==> config.mk <==
export PLATFORM = ihp-sg13g2
export DESIGN_NAME = uart_rx
export DESIGN_NICKNAME = d
export VERILOG_FILES = /design/src/rtl/uart_pkg.sv /design/src/rtl/sync_2ff.sv /design/src/rtl/uart_rx.sv
export SDC_FILE = /design/constraint.sdc
export NUM_CORES = 1
export LEC_CHECK = 0
export BUFFER_PORTS_ARGS = -buffer_cell sg13g2_buf_2
export CORE_MARGIN = 20
export CORE_UTILIZATION = 45
export DETAILED_ROUTE_END_ITERATION = 16
export PLACE_DENSITY = 0.75
export SLEW_MARGIN = 20
export SYNTH_ARGS = -nofsm -noshare
export SYNTH_HDL_FRONTEND = slang
export SYNTH_SLANG_ARGS = --single-unit
==> constraint.sdc <==
create_clock -name clk -period 3.36 [get_ports clk]
set_input_delay 0.672 -clock clk [delete_from_list [all_inputs] [get_ports clk]]
set_output_delay 0.672 -clock clk [all_outputs]
set_load 0.05 [all_outputs]
==> src/rtl/uart_pkg.sv <==
// Shared UART definitions: receiver state encoding and oversampling constants.
package uart_pkg;

  typedef enum logic [1:0] {IDLE, START, DATA, STOP} rx_state_t;

  localparam int OVERSAMPLE = 16;
  localparam int START_MID  = 7;

endpackage

==> src/rtl/sync_2ff.sv <==
// Two-flop synchronizer for asynchronous input pins, with a selectable reset level.
module sync_2ff #(
  parameter logic RST_VAL = 1'b1
) (
  input  logic clk,
  input  logic reset,
  input  logic d,
  output logic q
);

  logic meta;

  always_ff @(posedge clk) begin
    if (!reset) begin
      meta <= RST_VAL;
      q    <= RST_VAL;
    end else begin
      meta <= d;
      q    <= meta;
    end
  end

endmodule

==> src/rtl/uart_rx.sv <==
// UART receiver: 16x oversampled, LSB-first frames into parallel words with
// a one-cycle done strobe and stop-bit error flag.
module uart_rx
  import uart_pkg::*;
#(
  parameter int DBIT    = 8,
  parameter int SB_TICK = 16
) (
  input  logic            clk,
  input  logic            reset,
  input  logic            rx,
  input  logic            s_tick,
  output logic [DBIT-1:0] dout,
  output logic            rx_done_tick,
  output logic            frame_err
);

  // Tick counter must reach both 15 (data bits) and SB_TICK-1 (stop bit).
  localparam int SW = ($clog2(SB_TICK) > 4) ? $clog2(SB_TICK) : 4;
  localparam int NW = ($clog2(DBIT) > 1) ? $clog2(DBIT) : 1;

  localparam logic [SW-1:0] S_MID      = SW'(START_MID);
  localparam logic [SW-1:0] S_BIT_END  = SW'(OVERSAMPLE - 1);
  localparam logic [SW-1:0] S_STOP_END = SW'(SB_TICK - 1);
  localparam logic [NW-1:0] N_LAST     = NW'(DBIT - 1);

  rx_state_t       state, state_next;
  logic [SW-1:0]   s_cnt, s_cnt_next;
  logic [NW-1:0]   n_cnt, n_cnt_next;
  logic [DBIT-1:0] b_reg, b_next;
  logic [DBIT-1:0] dout_next;
  logic            done_next, ferr_next;
  logic            rx_s;

  sync_2ff #(.RST_VAL(1'b1)) u_sync (
    .clk   (clk),
    .reset (reset),
    .d     (rx),
    .q     (rx_s)
  );

  always_ff @(posedge clk) begin
    if (!reset) begin
      state        <= IDLE;
      s_cnt        <= '0;
      n_cnt        <= '0;
      b_reg        <= '0;
      dout         <= '0;
      rx_done_tick <= 1'b0;
      frame_err    <= 1'b0;
    end else begin
      state        <= state_next;
      s_cnt        <= s_cnt_next;
      n_cnt        <= n_cnt_next;
      b_reg        <= b_next;
      dout         <= dout_next;
      rx_done_tick <= done_next;
      frame_err    <= ferr_next;
    end
  end

  always_comb begin
    state_next = state;
    case (state)
      IDLE:  if (!rx_s) state_next = START;
      START: if (s_tick && s_cnt == S_MID) state_next = rx_s ? IDLE : DATA;
      DATA:  if (s_tick && s_cnt == S_BIT_END && n_cnt == N_LAST) state_next = STOP;
      STOP:  if (s_tick && s_cnt == S_STOP_END) state_next = IDLE;
      default: state_next = IDLE;
    endcase
  end

  // Outputs are computed here and registered, so they all move on the edge
  // that closes the stop-bit sampling tick cycle.
  always_comb begin
    s_cnt_next = s_cnt;
    n_cnt_next = n_cnt;
    b_next     = b_reg;
    dout_next  = dout;
    done_next  = 1'b0;
    ferr_next  = frame_err;
    case (state)
      IDLE: begin
        if (!rx_s) s_cnt_next = '0;
      end
      START: begin
        if (s_tick) begin
          if (s_cnt == S_MID) begin
            s_cnt_next = '0;
            n_cnt_next = '0;
          end else begin
            s_cnt_next = s_cnt + 1'b1;
          end
        end
      end
      DATA: begin
        if (s_tick) begin
          if (s_cnt == S_BIT_END) begin
            s_cnt_next = '0;
            b_next     = {rx_s, b_reg[DBIT-1:1]};
            if (n_cnt != N_LAST) n_cnt_next = n_cnt + 1'b1;
          end else begin
            s_cnt_next = s_cnt + 1'b1;
          end
        end
      end
      STOP: begin
        if (s_tick) begin
          if (s_cnt == S_STOP_END) begin
            done_next = 1'b1;
            ferr_next = ~rx_s;
            dout_next = b_reg;
          end else begin
            s_cnt_next = s_cnt + 1'b1;
          end
        end
      end
      default: ;
    endcase
  end

endmodule

==> metrics.txt, run 1 <==
# TYPE chip_impl_metric gauge
chip_impl_metric{name="synth_compound_gate_area_share",unit="%"} 10.4
chip_impl_metric{name="cts.htree.levels",unit=""} 3
chip_impl_metric{name="antenna_found_initial",unit=""} 0
chip_impl_metric{name="vdd.ir_drop.worst",unit="mV"} 1.78
chip_impl_metric{name="setup_tns",unit="ns"} 0
chip_impl_info{name="synth_area_leaders",value="sg13g2_dfrbpq_1, sg13g2_a21oi_1, sg13g2_nand2_1, sg13g2_mux2_1, sg13g2_and2_1"} 1
chip_impl_metric{name="leakage",unit="nW"} 160
chip_impl_metric{name="clock_tree.buffer_depth",unit=""} 2
chip_impl_metric{name="fp.dieH",unit="um"} 116
chip_impl_metric{name="max-slew-margin-rel",unit="%"} 89.1
chip_impl_metric{name="global_route.overflow_total",unit=""} 0
chip_impl_metric{name="route.detailed.wl_per_inst",unit="um"} 20.5
chip_impl_info{name="crit_family",value="simple AND/OR/NAND/NOR gates"} 1
chip_impl_metric{name="worstPathArrival",unit="ns"} 1.73
chip_impl_info{name="min_path_type",value="register to register"} 1
chip_impl_info{name="grt_setup_unrepaired",value="false"} 1
chip_impl_metric{name="drtPass1Iterations",unit=""} 4
chip_impl_metric{name="timing.critical_path.slowest_cell_delay",unit="ns"} 0.25
chip_impl_metric{name="grt_pass1_wl",unit="um"} 6930
chip_impl_metric{name="fanout_violations",unit=""} 0
chip_impl_metric{name="worst_setup_slack_for_register_to_register_paths",unit="ns"} 2.04
chip_impl_metric{name="via_count",unit=""} 1110
chip_impl_metric{name="floorplan.initialDensity",unit="%"} 48.3
chip_impl_metric{name="postRouteAntennaNets",unit=""} 0
chip_impl_metric{name="worst_setup_hold_path_clk_slew",unit="ns"} 0.04
chip_impl_info{name="worst_path_max_delay_cell",value="sg13g2_nand4_1"} 1
chip_impl_metric{name="crit_path_max_fanout",unit=""} 8
chip_impl_metric{name="min_period",unit="ns"} 1.64
chip_impl_metric{name="floorplan.io_pins",unit=""} 14
chip_impl_metric{name="drc",unit=""} 0
chip_impl_info{name="outcome",value="complete, no violations"} 1
chip_impl_metric{name="drt_iter0_drc",unit=""} 100
chip_impl_metric{name="dp_hpwl",unit="um"} 3210
chip_impl_metric{name="cp.required",unit="ns"} 3.46
chip_impl_metric{name="finish.net_count",unit=""} 207
chip_impl_metric{name="port_buffers",unit=""} 13
chip_impl_metric{name="syn_area_per_cell",unit="um^2"} 17.7
chip_impl_metric{name="seq_area_frac_synth",unit="%"} 54.0
chip_impl_metric{name="finalClockSkew",unit="ns"} 0.00345
chip_impl_info{name="crit_start",value="s_tick"} 1
chip_impl_info{name="post-synth-top-area-cell",value="sg13g2_dfrbpq_1"} 1
chip_impl_metric{name="rows",unit=""} 19
chip_impl_metric{name="post_cts.repair.setup_buffers",unit=""} 0
chip_impl_metric{name="maximum_number_of_pins_on_one_net_before_global_route_repair",unit=""} 9
chip_impl_metric{name="timing.fmax",unit="MHz"} 611
chip_impl_info{name="worst_min_delay_path_startpoint",value="u_sync.meta"} 1
chip_impl_metric{name="design_area",unit="um^2"} 3050
chip_impl_metric{name="grt_pass1_vias",unit=""} 1133
chip_impl_info{name="crit-reg2reg-launch",value="s_cnt[2]"} 1
chip_impl_metric{name="areaGrowthSynthToFinish",unit="%"} 15.9
chip_impl_metric{name="floorplan.die.width",unit="um"} 116
chip_impl_metric{name="post_cts_resized",unit=""} 0
chip_impl_info{name="synthFlopType",value="sg13g2_dfrbpq_1"} 1
chip_impl_metric{name="post_synth_mux_area_share",unit="%"} 5.59
chip_impl_metric{name="number_of_hold_violations_in_the_final_report",unit=""} 0
chip_impl_info{name="dominant_combinational_cell_family_by_area_after_synthesis",value="simple AND/OR/NAND/NOR gates"} 1
chip_impl_metric{name="layout_worst_path_cycle_share",unit="%"} 48.7
chip_impl_metric{name="layout-drive-gt1-share",unit="%"} 12.3
chip_impl_metric{name="gr-usage-all-layers",unit="%"} 4.68
chip_impl_info{name="worstSetupEndpointType",value="register"} 1
chip_impl_metric{name="yosys.cell_types.count",unit=""} 30
chip_impl_info{name="buffer_type_at_the_clock_tree_root",value="sg13g2_buf_4"} 1
chip_impl_info{name="yosys.cell_count.top_type",value="sg13g2_dfrbpq_1"} 1
chip_impl_metric{name="post-synth-top-area-fraction",unit="%"} 54.0
chip_impl_metric{name="fin_cells",unit=""} 204
chip_impl_metric{name="ys_ff_latch",unit=""} 29
chip_impl_metric{name="gp_routability_congestion",unit=""} 0.500
chip_impl_metric{name="synthSimpleGateAreaFrac",unit="%"} 23.6
chip_impl_metric{name="coreArea",unit="um^2"} 5450
chip_impl_metric{name="postPlaceCellArea",unit="um^2"} 2900
chip_impl_metric{name="power_density",unit="nW/um^2"} 218
chip_impl_metric{name="numPlacedInstances",unit=""} 192
chip_impl_metric{name="number_of_buffers_inserted_during_clock_tree_synthesis",unit=""} 9
chip_impl_metric{name="fillers",unit=""} 317
chip_impl_info{name="tritoncts",value="built"} 1
chip_impl_metric{name="routed_via_density",unit=""} 5.44
chip_impl_metric{name="tightest_slew",unit="ns"} 0.274
chip_impl_metric{name="setup_viol_count_final",unit=""} 0
chip_impl_metric{name="synthXorXnorAreaFrac",unit="%"} 0
chip_impl_metric{name="synth_cells",unit=""} 149
chip_impl_metric{name="antenna_cells_inserted",unit=""} 0
chip_impl_info{name="timing.critical_path.from_type",value="primary input"} 1
chip_impl_metric{name="netlist_area",unit="um^2"} 2630
chip_impl_metric{name="floorplan.die_area",unit="um^2"} 13600
chip_impl_metric{name="num_tap_cells",unit=""} 0
chip_impl_metric{name="cp_num_buf_inv",unit=""} 2
chip_impl_metric{name="synth_warnings",unit=""} 1
chip_impl_metric{name="routed_wirelength",unit="um"} 4190
chip_impl_info{name="synth_common_cells",value="sg13g2_dfrbpq_1, sg13g2_a21oi_1, sg13g2_nand2_1"} 1
chip_impl_metric{name="numClockSinks",unit=""} 29
chip_impl_metric{name="worst_skew_pair.late_latency",unit="ns"} 0.21
chip_impl_info{name="worstSetupPathType",value="primary input to register"} 1
chip_impl_metric{name="max_cap_viol_count",unit=""} 0
chip_impl_info{name="ordered_list_of_cells_on_the_worst_path",value="buf_2, and4_1, nand4_1, buf_1, mux2_1, and2_1"} 1
chip_impl_metric{name="holdBufCountCts",unit=""} 0
chip_impl_metric{name="maxSlewViolCount",unit=""} 0
per-stage QoR:
stage / util [%] / setup WS (ns) / hold WS [ns] / total power, mW
after floorplan: - / 1.82 / 0.253 / 0.486
after global placement: 53.3 / 1.52 / 0.257 / 0.488
after detailed placement: 53.3 / 1.51 / 0.268 / 0.489
after CTS: 56.0 / 1.73 / 0.278 / 0.671
after global routing: 56.0 / 1.64 / 0.300 / 0.688
final: 56.0 / 1.72 / 0.274 / 0.666
per-layer routing:
metal	share of wire [%]	GRT usage (%)	wire length, um	up-vias
Metal5	0	0	0	-
Metal4	2.4	0	100	0
Metal2	57	12.8	2380	475
Metal1	-	-	-	610
Metal3	41	6.69	1710	25
cell type report:
type                    count  area [um^2]  area share, %
flip-flops and latches     29         1420           46.6
clock buffers               9          131           4.28
multi-input cells         104         1040           34.1
inverters                   6         32.7           1.07
clock inverters             3         16.3          0.535
tie cells                  29          210           6.90
repair buffers             24          198           6.48
cell usage in the layout (no fill, tap or decap), drive strengths merged:
master and n:
nand2 18, nor2 3, a221oi 2, and2 11, buf 33, nand4 3
or2 3, a21o 2, nand3b 1, nand2b 11, nand3 5, a22oi 1
a21oi 19, mux2 8, nor3 4, dfrbpq 29, and4 1, nor4 4
and3 2, inv 9, o21ai 4, or3 1, nor2b 1, tiehi 29
worst register-to-register path, delay by kind of cell, from the launching register on:
kind,cells,stage delay (ns)
simple gates,3,0.59
mux,1,0.17
buf+inv,1,0.23
flops,1,0.21
logic make-up (layout without fill, tap and decap cells):
group	count (synthesis)	in the layout
and+or+nand+nor	68	68
AOI/OAI and AO/OA	28	28
other	1	29
DFF	29	29
buffers and inverters	15	42
muxes	8	8
where the power goes:
group	switching [mW]	total, mW	internal (mW)
Combinational	0.0117	0.0165	0.00480
Sequential	0.00162	0.469	0.467
Clock	0.0801	0.180	0.100
Total	0.0934	0.666	0.572
path summary, 6_finish.rpt:
check / end / cells after the start
hold reg to reg: u_sync.q / 1
hold / removal: u_sync.q / 1
setup / recovery: dout[5] / 6
setup reg to reg: dout[5] / 5
No activity file was read; power rests on OpenSTA's default activity.
==> inputs of run 2 (changes only) <==
--- a/config.mk
+++ b/config.mk
@@ -5,6 +5,7 @@
 export SDC_FILE = /design/constraint.sdc
 export NUM_CORES = 1
 export LEC_CHECK = 0
+export ABC_AREA = 1
 export BUFFER_PORTS_ARGS = -buffer_cell sg13g2_buf_2
 export CORE_MARGIN = 20
 export CORE_UTILIZATION = 45
==> constraint.sdc (replaced) <==
create_clock -name clk -period 1.53 [get_ports clk]
set_input_delay 0.306 -clock clk [delete_from_list [all_inputs] [get_ports clk]]
set_output_delay 0.306 -clock clk [all_outputs]
set_load 0.05 [all_outputs]
==> run 2 against run 1 <==
Effect of this change: global-route usage fell by 0.50 points; sequential power rose by 140%; final area rose by 2.2%; routed wire length fell by 13%; synthesized cell count rose by 17%; worst hold slack got worse by 0.027 ns; critical path depth rose by 2; cell count rose by 13%; register-to-register slack got worse by 1.7 ns; sequential share of layout area fell by 1.0 points; largest cell class unchanged.
==> metrics.txt, run 2 <==
# TYPE chip_impl_metric gauge
chip_impl_metric{name="max_cap_viol_count",unit=""} 0
chip_impl_metric{name="port_buffers",unit=""} 13
chip_impl_metric{name="num_tap_cells",unit=""} 0
chip_impl_info{name="final_cell_mix",value="sg13g2_inv_1, sg13g2_dfrbpq_1, sg13g2_tiehi"} 1
chip_impl_metric{name="grt_pass1_vias",unit=""} 1154
chip_impl_info{name="worstSetupEndpointType",value="register"} 1
chip_impl_info{name="synth_common_cells",value="sg13g2_dfrbpq_1, sg13g2_inv_1, sg13g2_o21ai_1"} 1
chip_impl_metric{name="post_cts.repair.setup_buffers",unit=""} 0
chip_impl_metric{name="design_area",unit="um^2"} 3120
chip_impl_metric{name="tightest_slew",unit="ns"} 0.215
chip_impl_metric{name="routed_via_density",unit=""} 4.90
chip_impl_metric{name="gp_routability_congestion",unit=""} 0.473
chip_impl_metric{name="number_of_buffers_inserted_during_clock_tree_synthesis",unit=""} 9
chip_impl_metric{name="coreArea",unit="um^2"} 5520
chip_impl_metric{name="layout-drive-gt1-share",unit="%"} 17.8
chip_impl_info{name="dominant_combinational_cell_family_by_area_after_synthesis",value="simple AND/OR/NAND/NOR gates"} 1
chip_impl_info{name="mostFrequentLayoutCell",value="sg13g2_inv_1"} 1
chip_impl_metric{name="power_density",unit="nW/um^2"} 574
chip_impl_metric{name="finalClockSkew",unit="ns"} 0.00675
chip_impl_info{name="post-synth-top-area-cell",value="sg13g2_dfrbpq_1"} 1
chip_impl_metric{name="finish.net_count",unit=""} 233
chip_impl_metric{name="drc",unit=""} 0
chip_impl_metric{name="leakage",unit="nW"} 163
chip_impl_info{name="min_path_type",value="primary input to register"} 1
chip_impl_metric{name="floorplan.io_pins",unit=""} 14
chip_impl_metric{name="floorplan.die.width",unit="um"} 117
chip_impl_metric{name="route.detailed.wl_per_inst",unit="um"} 15.8
chip_impl_metric{name="syn_area_per_cell",unit="um^2"} 15.3
chip_impl_metric{name="synth_cells",unit=""} 175
chip_impl_metric{name="areaGrowthSynthToFinish",unit="%"} 16.5
chip_impl_info{name="crit_start",value="s_cnt[0]"} 1
chip_impl_metric{name="multi_input_comb_area",unit="um^2"} 998
chip_impl_metric{name="synth_warnings",unit=""} 1
chip_impl_metric{name="maximum_number_of_pins_on_one_net_before_global_route_repair",unit=""} 9
chip_impl_metric{name="yosys.cell_types.count",unit=""} 20
chip_impl_metric{name="worst_setup_hold_path_clk_slew",unit="ns"} 0.04
chip_impl_metric{name="worstPathArrival",unit="ns"} 1.29
chip_impl_metric{name="postRouteAntennaNets",unit=""} 0
chip_impl_metric{name="floorplan.die_area",unit="um^2"} 13700
chip_impl_metric{name="worst_setup_slack_for_register_to_register_paths",unit="ns"} 0.33
chip_impl_metric{name="cts.htree.levels",unit=""} 3
chip_impl_metric{name="synthXorXnorAreaFrac",unit="%"} 0
chip_impl_metric{name="holdBufCountCts",unit=""} 0
chip_impl_info{name="grt_setup_unrepaired",value="false"} 1
chip_impl_metric{name="layout_worst_path_cycle_share",unit="%"} 78.6
chip_impl_metric{name="post_synth_mux_area_share",unit="%"} 0
chip_impl_metric{name="clock_tree.buffer_depth",unit=""} 2
chip_impl_metric{name="postPlaceCellArea",unit="um^2"} 2970
chip_impl_info{name="worst_setup_path_endpoint",value="frame_err"} 1
chip_impl_metric{name="drtPass1Iterations",unit=""} 4
chip_impl_info{name="outcome",value="complete, no violations"} 1
chip_impl_metric{name="gr-usage-all-layers",unit="%"} 4.18
chip_impl_info{name="synth_area_leaders",value="sg13g2_dfrbpq_1, sg13g2_o21ai_1, sg13g2_inv_1, sg13g2_a21oi_1, sg13g2_nand2_1"} 1
chip_impl_metric{name="numClockSinks",unit=""} 29
chip_impl_metric{name="min_period",unit="ns"} 1.20
chip_impl_info{name="critical_r2r_capture",value="frame_err"} 1
chip_impl_metric{name="grt_pass1_wl",unit="um"} 6110
chip_impl_info{name="buffer_type_at_the_clock_tree_root",value="sg13g2_buf_4"} 1
chip_impl_metric{name="fillers",unit=""} 302
chip_impl_metric{name="fp.dieH",unit="um"} 117
chip_impl_info{name="synthFlopType",value="sg13g2_dfrbpq_1"} 1
chip_impl_metric{name="rows",unit=""} 19
chip_impl_metric{name="sequential_cell_area",unit="um^2"} 1420
chip_impl_info{name="crit-reg2reg-launch",value="s_cnt[0]"} 1
chip_impl_metric{name="netlist_area",unit="um^2"} 2680
chip_impl_metric{name="setup_tns",unit="ns"} 0
chip_impl_metric{name="cp.required",unit="ns"} 1.62
chip_impl_metric{name="floorplan.initialDensity",unit="%"} 48.5
chip_impl_metric{name="dp_hpwl",unit="um"} 2880
chip_impl_metric{name="routed_wirelength",unit="um"} 3640
chip_impl_metric{name="number_of_hold_violations_in_the_final_report",unit=""} 0
chip_impl_info{name="timing.critical_path.from_type",value="register"} 1
chip_impl_metric{name="vdd.ir_drop.worst",unit="mV"} 4.52
chip_impl_metric{name="via_count",unit=""} 1128
chip_impl_metric{name="seq_area_frac_synth",unit="%"} 53.1
chip_impl_metric{name="global_route.overflow_total",unit=""} 0
chip_impl_metric{name="timing.fmax",unit="MHz"} 831
chip_impl_metric{name="drt_iter0_drc",unit=""} 27
chip_impl_metric{name="maxSlewViolCount",unit=""} 0
chip_impl_metric{name="post_cts_resized",unit=""} 0
chip_impl_metric{name="setup_viol_count_final",unit=""} 0
chip_impl_metric{name="ys_ff_latch",unit=""} 29
chip_impl_metric{name="worst_skew_pair.late_latency",unit="ns"} 0.22
chip_impl_metric{name="post-synth-top-area-fraction",unit="%"} 53.1
chip_impl_metric{name="antenna_found_initial",unit=""} 0
chip_impl_info{name="tritoncts",value="built"} 1
chip_impl_metric{name="register_to_register_path_depth",unit=""} 8
chip_impl_metric{name="max-slew-margin-rel",unit="%"} 91.4
chip_impl_metric{name="post_layout_util",unit="%"} 56.5
chip_impl_metric{name="crit_path_max_fanout",unit=""} 8
chip_impl_metric{name="antenna_cells_inserted",unit=""} 0
chip_impl_metric{name="synthSimpleGateAreaFrac",unit="%"} 19.2
chip_impl_metric{name="synth_compound_gate_area_share",unit="%"} 18.1
chip_impl_metric{name="fanout_violations",unit=""} 0
chip_impl_info{name="worstSetupPathType",value="register to register"} 1
==> run 2: cell count changes after synthesis, moves of 3 or more <==
| cell | delta |
|---|---|
| sg13g2_inv_1 | +23 |
| sg13g2_o21ai_1 | +18 |
| sg13g2_nor2_1 | +12 |
| sg13g2_and2_1 | -11 |
| sg13g2_a21oi_2 | +9 |
| sg13g2_nand2b_1 | -8 |
| sg13g2_mux2_1 | -7 |
| sg13g2_nand2_2 | +4 |
| sg13g2_nor2_2 | +4 |
| sg13g2_nor4_1 | -4 |
| sg13g2_buf_4 | -3 |
| sg13g2_nand2_1 | +3 |
| sg13g2_nand4_1 | -3 |
==> run 2: through the flow <==
step	power [mW]	std cells	hold slack [ns]	worst slack [ns]
2_1_floorplan	1.37	203	0.253	0.613
3_3_place_gp	1.40	218	0.254	0.394
3_5_place_dp	1.40	218	0.255	0.343
4_1_cts	1.80	230	0.236	0.321
5_1_grt	1.88	230	0.235	0.218
6_report	1.79	230	0.248	0.327
==> run 2: layer usage <==
metal,global-route usage [%],wire length (um)
Metal5,0,0
Metal4,0,40
Metal3,7.09,1680
Metal2,9.98,1920
==> run 2: report_power, final <==
group | internal (mW) | switching (mW)
Clock | 0.220 | 0.175
Combinational | 0.107 | 0.181
Sequential | 1.07 | 0.0315
Total | 1.40 | 0.387
==> run 2: final cells by class <==
cell class | instances | share of cell area [%]
Clock buffer | 9 | 4.19
Clock inverter | 3 | 0.524
Inverter | 29 | 5.06
Multi-Input combinational cell | 109 | 32.0
Sequential cell | 29 | 45.6
Tie cell | 29 | 6.75
Timing Repair Buffer | 22 | 5.88
==> run 2: cells by family (layout without fill, tap and decap cells) <==
logic type / Yosys count / after routing
AOI/OAI and AO/OA: 48 / 48
other: 1 / 29
DFF: 29 / 29
and+or+nand+nor: 61 / 61
buffers and inverters: 36 / 63
==> run 2: how the worst min path moves through the flow <==
| stage | start | endpoint | slack, ns | depth (start not counted) |
|---|---|---|---|---|
| after global placement | u_sync.meta | u_sync.q | 0.25 | 1 |
| final | rx | u_sync.meta | 0.25 | 2 |
| after detailed placement | u_sync.meta | u_sync.q | 0.25 | 1 |
| after CTS | rx | u_sync.meta | 0.24 | 2 |
| after floorplan | u_sync.meta | u_sync.q | 0.25 | 1 |
| after global routing | rx | u_sync.meta | 0.24 | 2 |
==> run 2: critical path, stage by stage (launching register included) <==
cell	delay, ns
sg13g2_dfrbpq_1	0.22
sg13g2_nand2_2	0.09
sg13g2_nor2_2	0.10
sg13g2_nand2_2	0.06
sg13g2_nor2_2	0.09
sg13g2_nand2_2	0.14
sg13g2_buf_1	0.16
sg13g2_buf_1	0.14
sg13g2_a21oi_2	0.08
==> inputs of run 3 (changes only) <==
==> constraint.sdc (replaced) <==
create_clock -name clk -period 1.23 [get_ports clk]
set_input_delay 0.246 -clock clk [delete_from_list [all_inputs] [get_ports clk]]
set_output_delay 0.246 -clock clk [all_outputs]
set_load 0.05 [all_outputs]
==> run 3 against run 2 <==
Effect of this change: clock skew decreased by 0.0040 ns; maximum frequency rose by 9.2%; worst hold slack lost 0.062 ns; final area increased by 0.52%.
==> metrics.txt, run 3 (synthesis results as in run 2) <==
# TYPE chip_impl_metric gauge
chip_impl_info{name="outcome",value="complete, no violations"} 1
chip_impl_metric{name="gp_routability_congestion",unit=""} 0.474
chip_impl_metric{name="maxSlewViolCount",unit=""} 0
chip_impl_info{name="timing.critical_path.from_type",value="register"} 1
chip_impl_metric{name="via_count",unit=""} 1150
chip_impl_metric{name="holdBufCountCts",unit=""} 0
chip_impl_info{name="ordered_list_of_cells_on_the_worst_path",value="nand2_2, nor2_2, nand2_2, nor2_2, nand2_2, buf_2, buf_1, a21oi_2"} 1
chip_impl_metric{name="numClockSinks",unit=""} 29
chip_impl_metric{name="areaGrowthSynthToFinish",unit="%"} 17.1
chip_impl_metric{name="floorplan.initialDensity",unit="%"} 48.5
chip_impl_info{name="final_cell_mix",value="sg13g2_inv_1, sg13g2_dfrbpq_1, sg13g2_tiehi"} 1
chip_impl_info{name="buffer_type_at_the_clock_tree_root",value="sg13g2_buf_4"} 1
chip_impl_metric{name="sequential_cell_area",unit="um^2"} 1420
chip_impl_metric{name="min_period",unit="ns"} 1.10
chip_impl_metric{name="worstPathArrival",unit="ns"} 1.20
chip_impl_metric{name="clock_tree.buffer_depth",unit=""} 2
chip_impl_metric{name="maximum_number_of_pins_on_one_net_before_global_route_repair",unit=""} 9
chip_impl_metric{name="rows",unit=""} 19
chip_impl_metric{name="number_of_buffers_inserted_during_clock_tree_synthesis",unit=""} 9
chip_impl_info{name="hold-path-endpoint",value="u_sync.meta"} 1
chip_impl_metric{name="floorplan.die_area",unit="um^2"} 13700
chip_impl_metric{name="worst_setup_slack_for_register_to_register_paths",unit="ns"} 0.13
chip_impl_metric{name="antenna_cells_inserted",unit=""} 0
chip_impl_metric{name="worst_skew_pair.late_latency",unit="ns"} 0.22
chip_impl_metric{name="layout-drive-gt1-share",unit="%"} 18.1
chip_impl_metric{name="routed_via_density",unit=""} 4.96
chip_impl_info{name="mostFrequentLayoutCell",value="sg13g2_inv_1"} 1
chip_impl_metric{name="register_to_register_path_depth",unit=""} 8
chip_impl_metric{name="numPlacedInstances",unit=""} 220
chip_impl_metric{name="floorplan.io_pins",unit=""} 14
chip_impl_metric{name="design_area",unit="um^2"} 3130
chip_impl_metric{name="dp_hpwl",unit="um"} 2900
chip_impl_metric{name="tightest_slew",unit="ns"} 0.196
chip_impl_metric{name="route.detailed.wl_per_inst",unit="um"} 16.0
chip_impl_metric{name="drt_iter0_drc",unit=""} 49
chip_impl_metric{name="grt_pass1_wl",unit="um"} 6210
chip_impl_metric{name="floorplan.die.width",unit="um"} 117
chip_impl_metric{name="fanout_violations",unit=""} 0
chip_impl_info{name="worstSetupPathType",value="register to register"} 1
chip_impl_metric{name="design_power_total",unit="mW"} 2.24
chip_impl_metric{name="max_cap_viol_count",unit=""} 0
chip_impl_metric{name="post_cts_resized",unit=""} 0
chip_impl_metric{name="fillers",unit=""} 330
chip_impl_info{name="most_frequent_cell_on_critical_path",value="sg13g2_nand2_2"} 1
chip_impl_metric{name="finish.net_count",unit=""} 235
chip_impl_metric{name="postPlaceCellArea",unit="um^2"} 2990
chip_impl_metric{name="worst_setup_hold_path_clk_slew",unit="ns"} 0.04
chip_impl_metric{name="finalClockSkew",unit="ns"} 0.00280
chip_impl_metric{name="post_layout_util",unit="%"} 56.8
chip_impl_metric{name="timing.fmax",unit="MHz"} 908
chip_impl_metric{name="dp_slack",unit="ns"} 0.136
chip_impl_metric{name="leakage",unit="nW"} 158
chip_impl_metric{name="drtPass1Iterations",unit=""} 4
chip_impl_info{name="worst_min_delay_path_startpoint",value="rx"} 1
chip_impl_metric{name="crit_path_max_fanout",unit=""} 7
chip_impl_metric{name="port_buffers",unit=""} 13
chip_impl_info{name="tritoncts",value="built"} 1
chip_impl_metric{name="vdd.ir_drop.worst",unit="mV"} 15.0
chip_impl_metric{name="cp.required",unit="ns"} 1.33
chip_impl_info{name="worstSetupEndpointType",value="register"} 1
chip_impl_metric{name="number_of_hold_violations_in_the_final_report",unit=""} 0
chip_impl_metric{name="post_cts.repair.setup_buffers",unit=""} 0
chip_impl_metric{name="num_tap_cells",unit=""} 0
chip_impl_info{name="grt_setup_unrepaired",value="false"} 1
chip_impl_metric{name="max-slew-margin-rel",unit="%"} 92.2
chip_impl_metric{name="setup_viol_count_final",unit=""} 0
chip_impl_metric{name="holdWs",unit="ns"} 0.186
chip_impl_metric{name="setup_tns",unit="ns"} 0
chip_impl_metric{name="grt_pass1_vias",unit=""} 1172
chip_impl_metric{name="routed_wirelength",unit="um"} 3710
chip_impl_metric{name="power_density",unit="nW/um^2"} 713
chip_impl_metric{name="final.setup.worst_slack",unit="ns"} 0.128
chip_impl_info{name="min_path_type",value="primary input to register"} 1
chip_impl_info{name="worst_path_max_delay_cell",value="sg13g2_dfrbpq_1"} 1
chip_impl_metric{name="coreArea",unit="um^2"} 5520
chip_impl_metric{name="postRouteAntennaNets",unit=""} 0
chip_impl_metric{name="layout_worst_path_cycle_share",unit="%"} 89.6
chip_impl_metric{name="holdPathStages",unit=""} 2
chip_impl_metric{name="drc",unit=""} 0
chip_impl_metric{name="fin_cells",unit=""} 232
chip_impl_metric{name="gr-usage-all-layers",unit="%"} 4.20
chip_impl_metric{name="global_route.overflow_total",unit=""} 0
chip_impl_metric{name="cts.htree.levels",unit=""} 3
chip_impl_info{name="critical_r2r_capture",value="dout[0]"} 1
chip_impl_metric{name="antenna_found_initial",unit=""} 0
chip_impl_metric{name="multi_input_comb_area",unit="um^2"} 998
chip_impl_metric{name="timing.critical_path.slowest_cell_delay",unit="ns"} 0.21
chip_impl_metric{name="fp.dieH",unit="um"} 117
chip_impl_info{name="crit-reg2reg-launch",value="s_cnt[0]"} 1
run 3: report_power, final:
| part | internal (mW) | switching [mW] |
|---|---|---|
| clock network | 0.274 | 0.223 |
| logic | 0.134 | 0.230 |
| registers | 1.34 | 0.0381 |
| total | 1.74 | 0.491 |
run 3: final cells by class:
| class | count | share of cell area, % |
|---|---|---|
| Clock inverter | 3 | 0.521 |
| Inverter | 29 | 5.04 |
| Clock buffer | 9 | 4.17 |
| Multi-Input combinational cell | 109 | 31.8 |
| Sequential cell | 29 | 45.3 |
| Tie cell | 29 | 6.72 |
| Timing Repair Buffer | 24 | 6.37 |
run 3: worst max-delay path: cells and delay by family, from the launching register on:
kind | cells | cell delay (ns)
buffers and inverters | 2 | 0.25
DFF | 1 | 0.21
AOI/OAI and AO/OA | 1 | 0.08
and+or+nand+nor | 5 | 0.44
run 3: worst max path at each step:
stage                  start  endpoint
global route        s_cnt[0]   dout[3]
floorplan           s_cnt[0]   dout[7]
detailed placement  s_cnt[0]   dout[0]
CTS                 s_cnt[0]   dout[0]
finish              s_cnt[0]   dout[0]
global placement    s_cnt[0]   dout[3]
run 3: layer usage:
layer / GRT usage, % / wire length (um) / vias up
Metal5: 0 / 0 / -
Metal4: 0 / 31 / 0
Metal3: 6.80 / 1660 / 12
Metal2: 10.5 / 2020 / 476
Metal1: - / - / 662
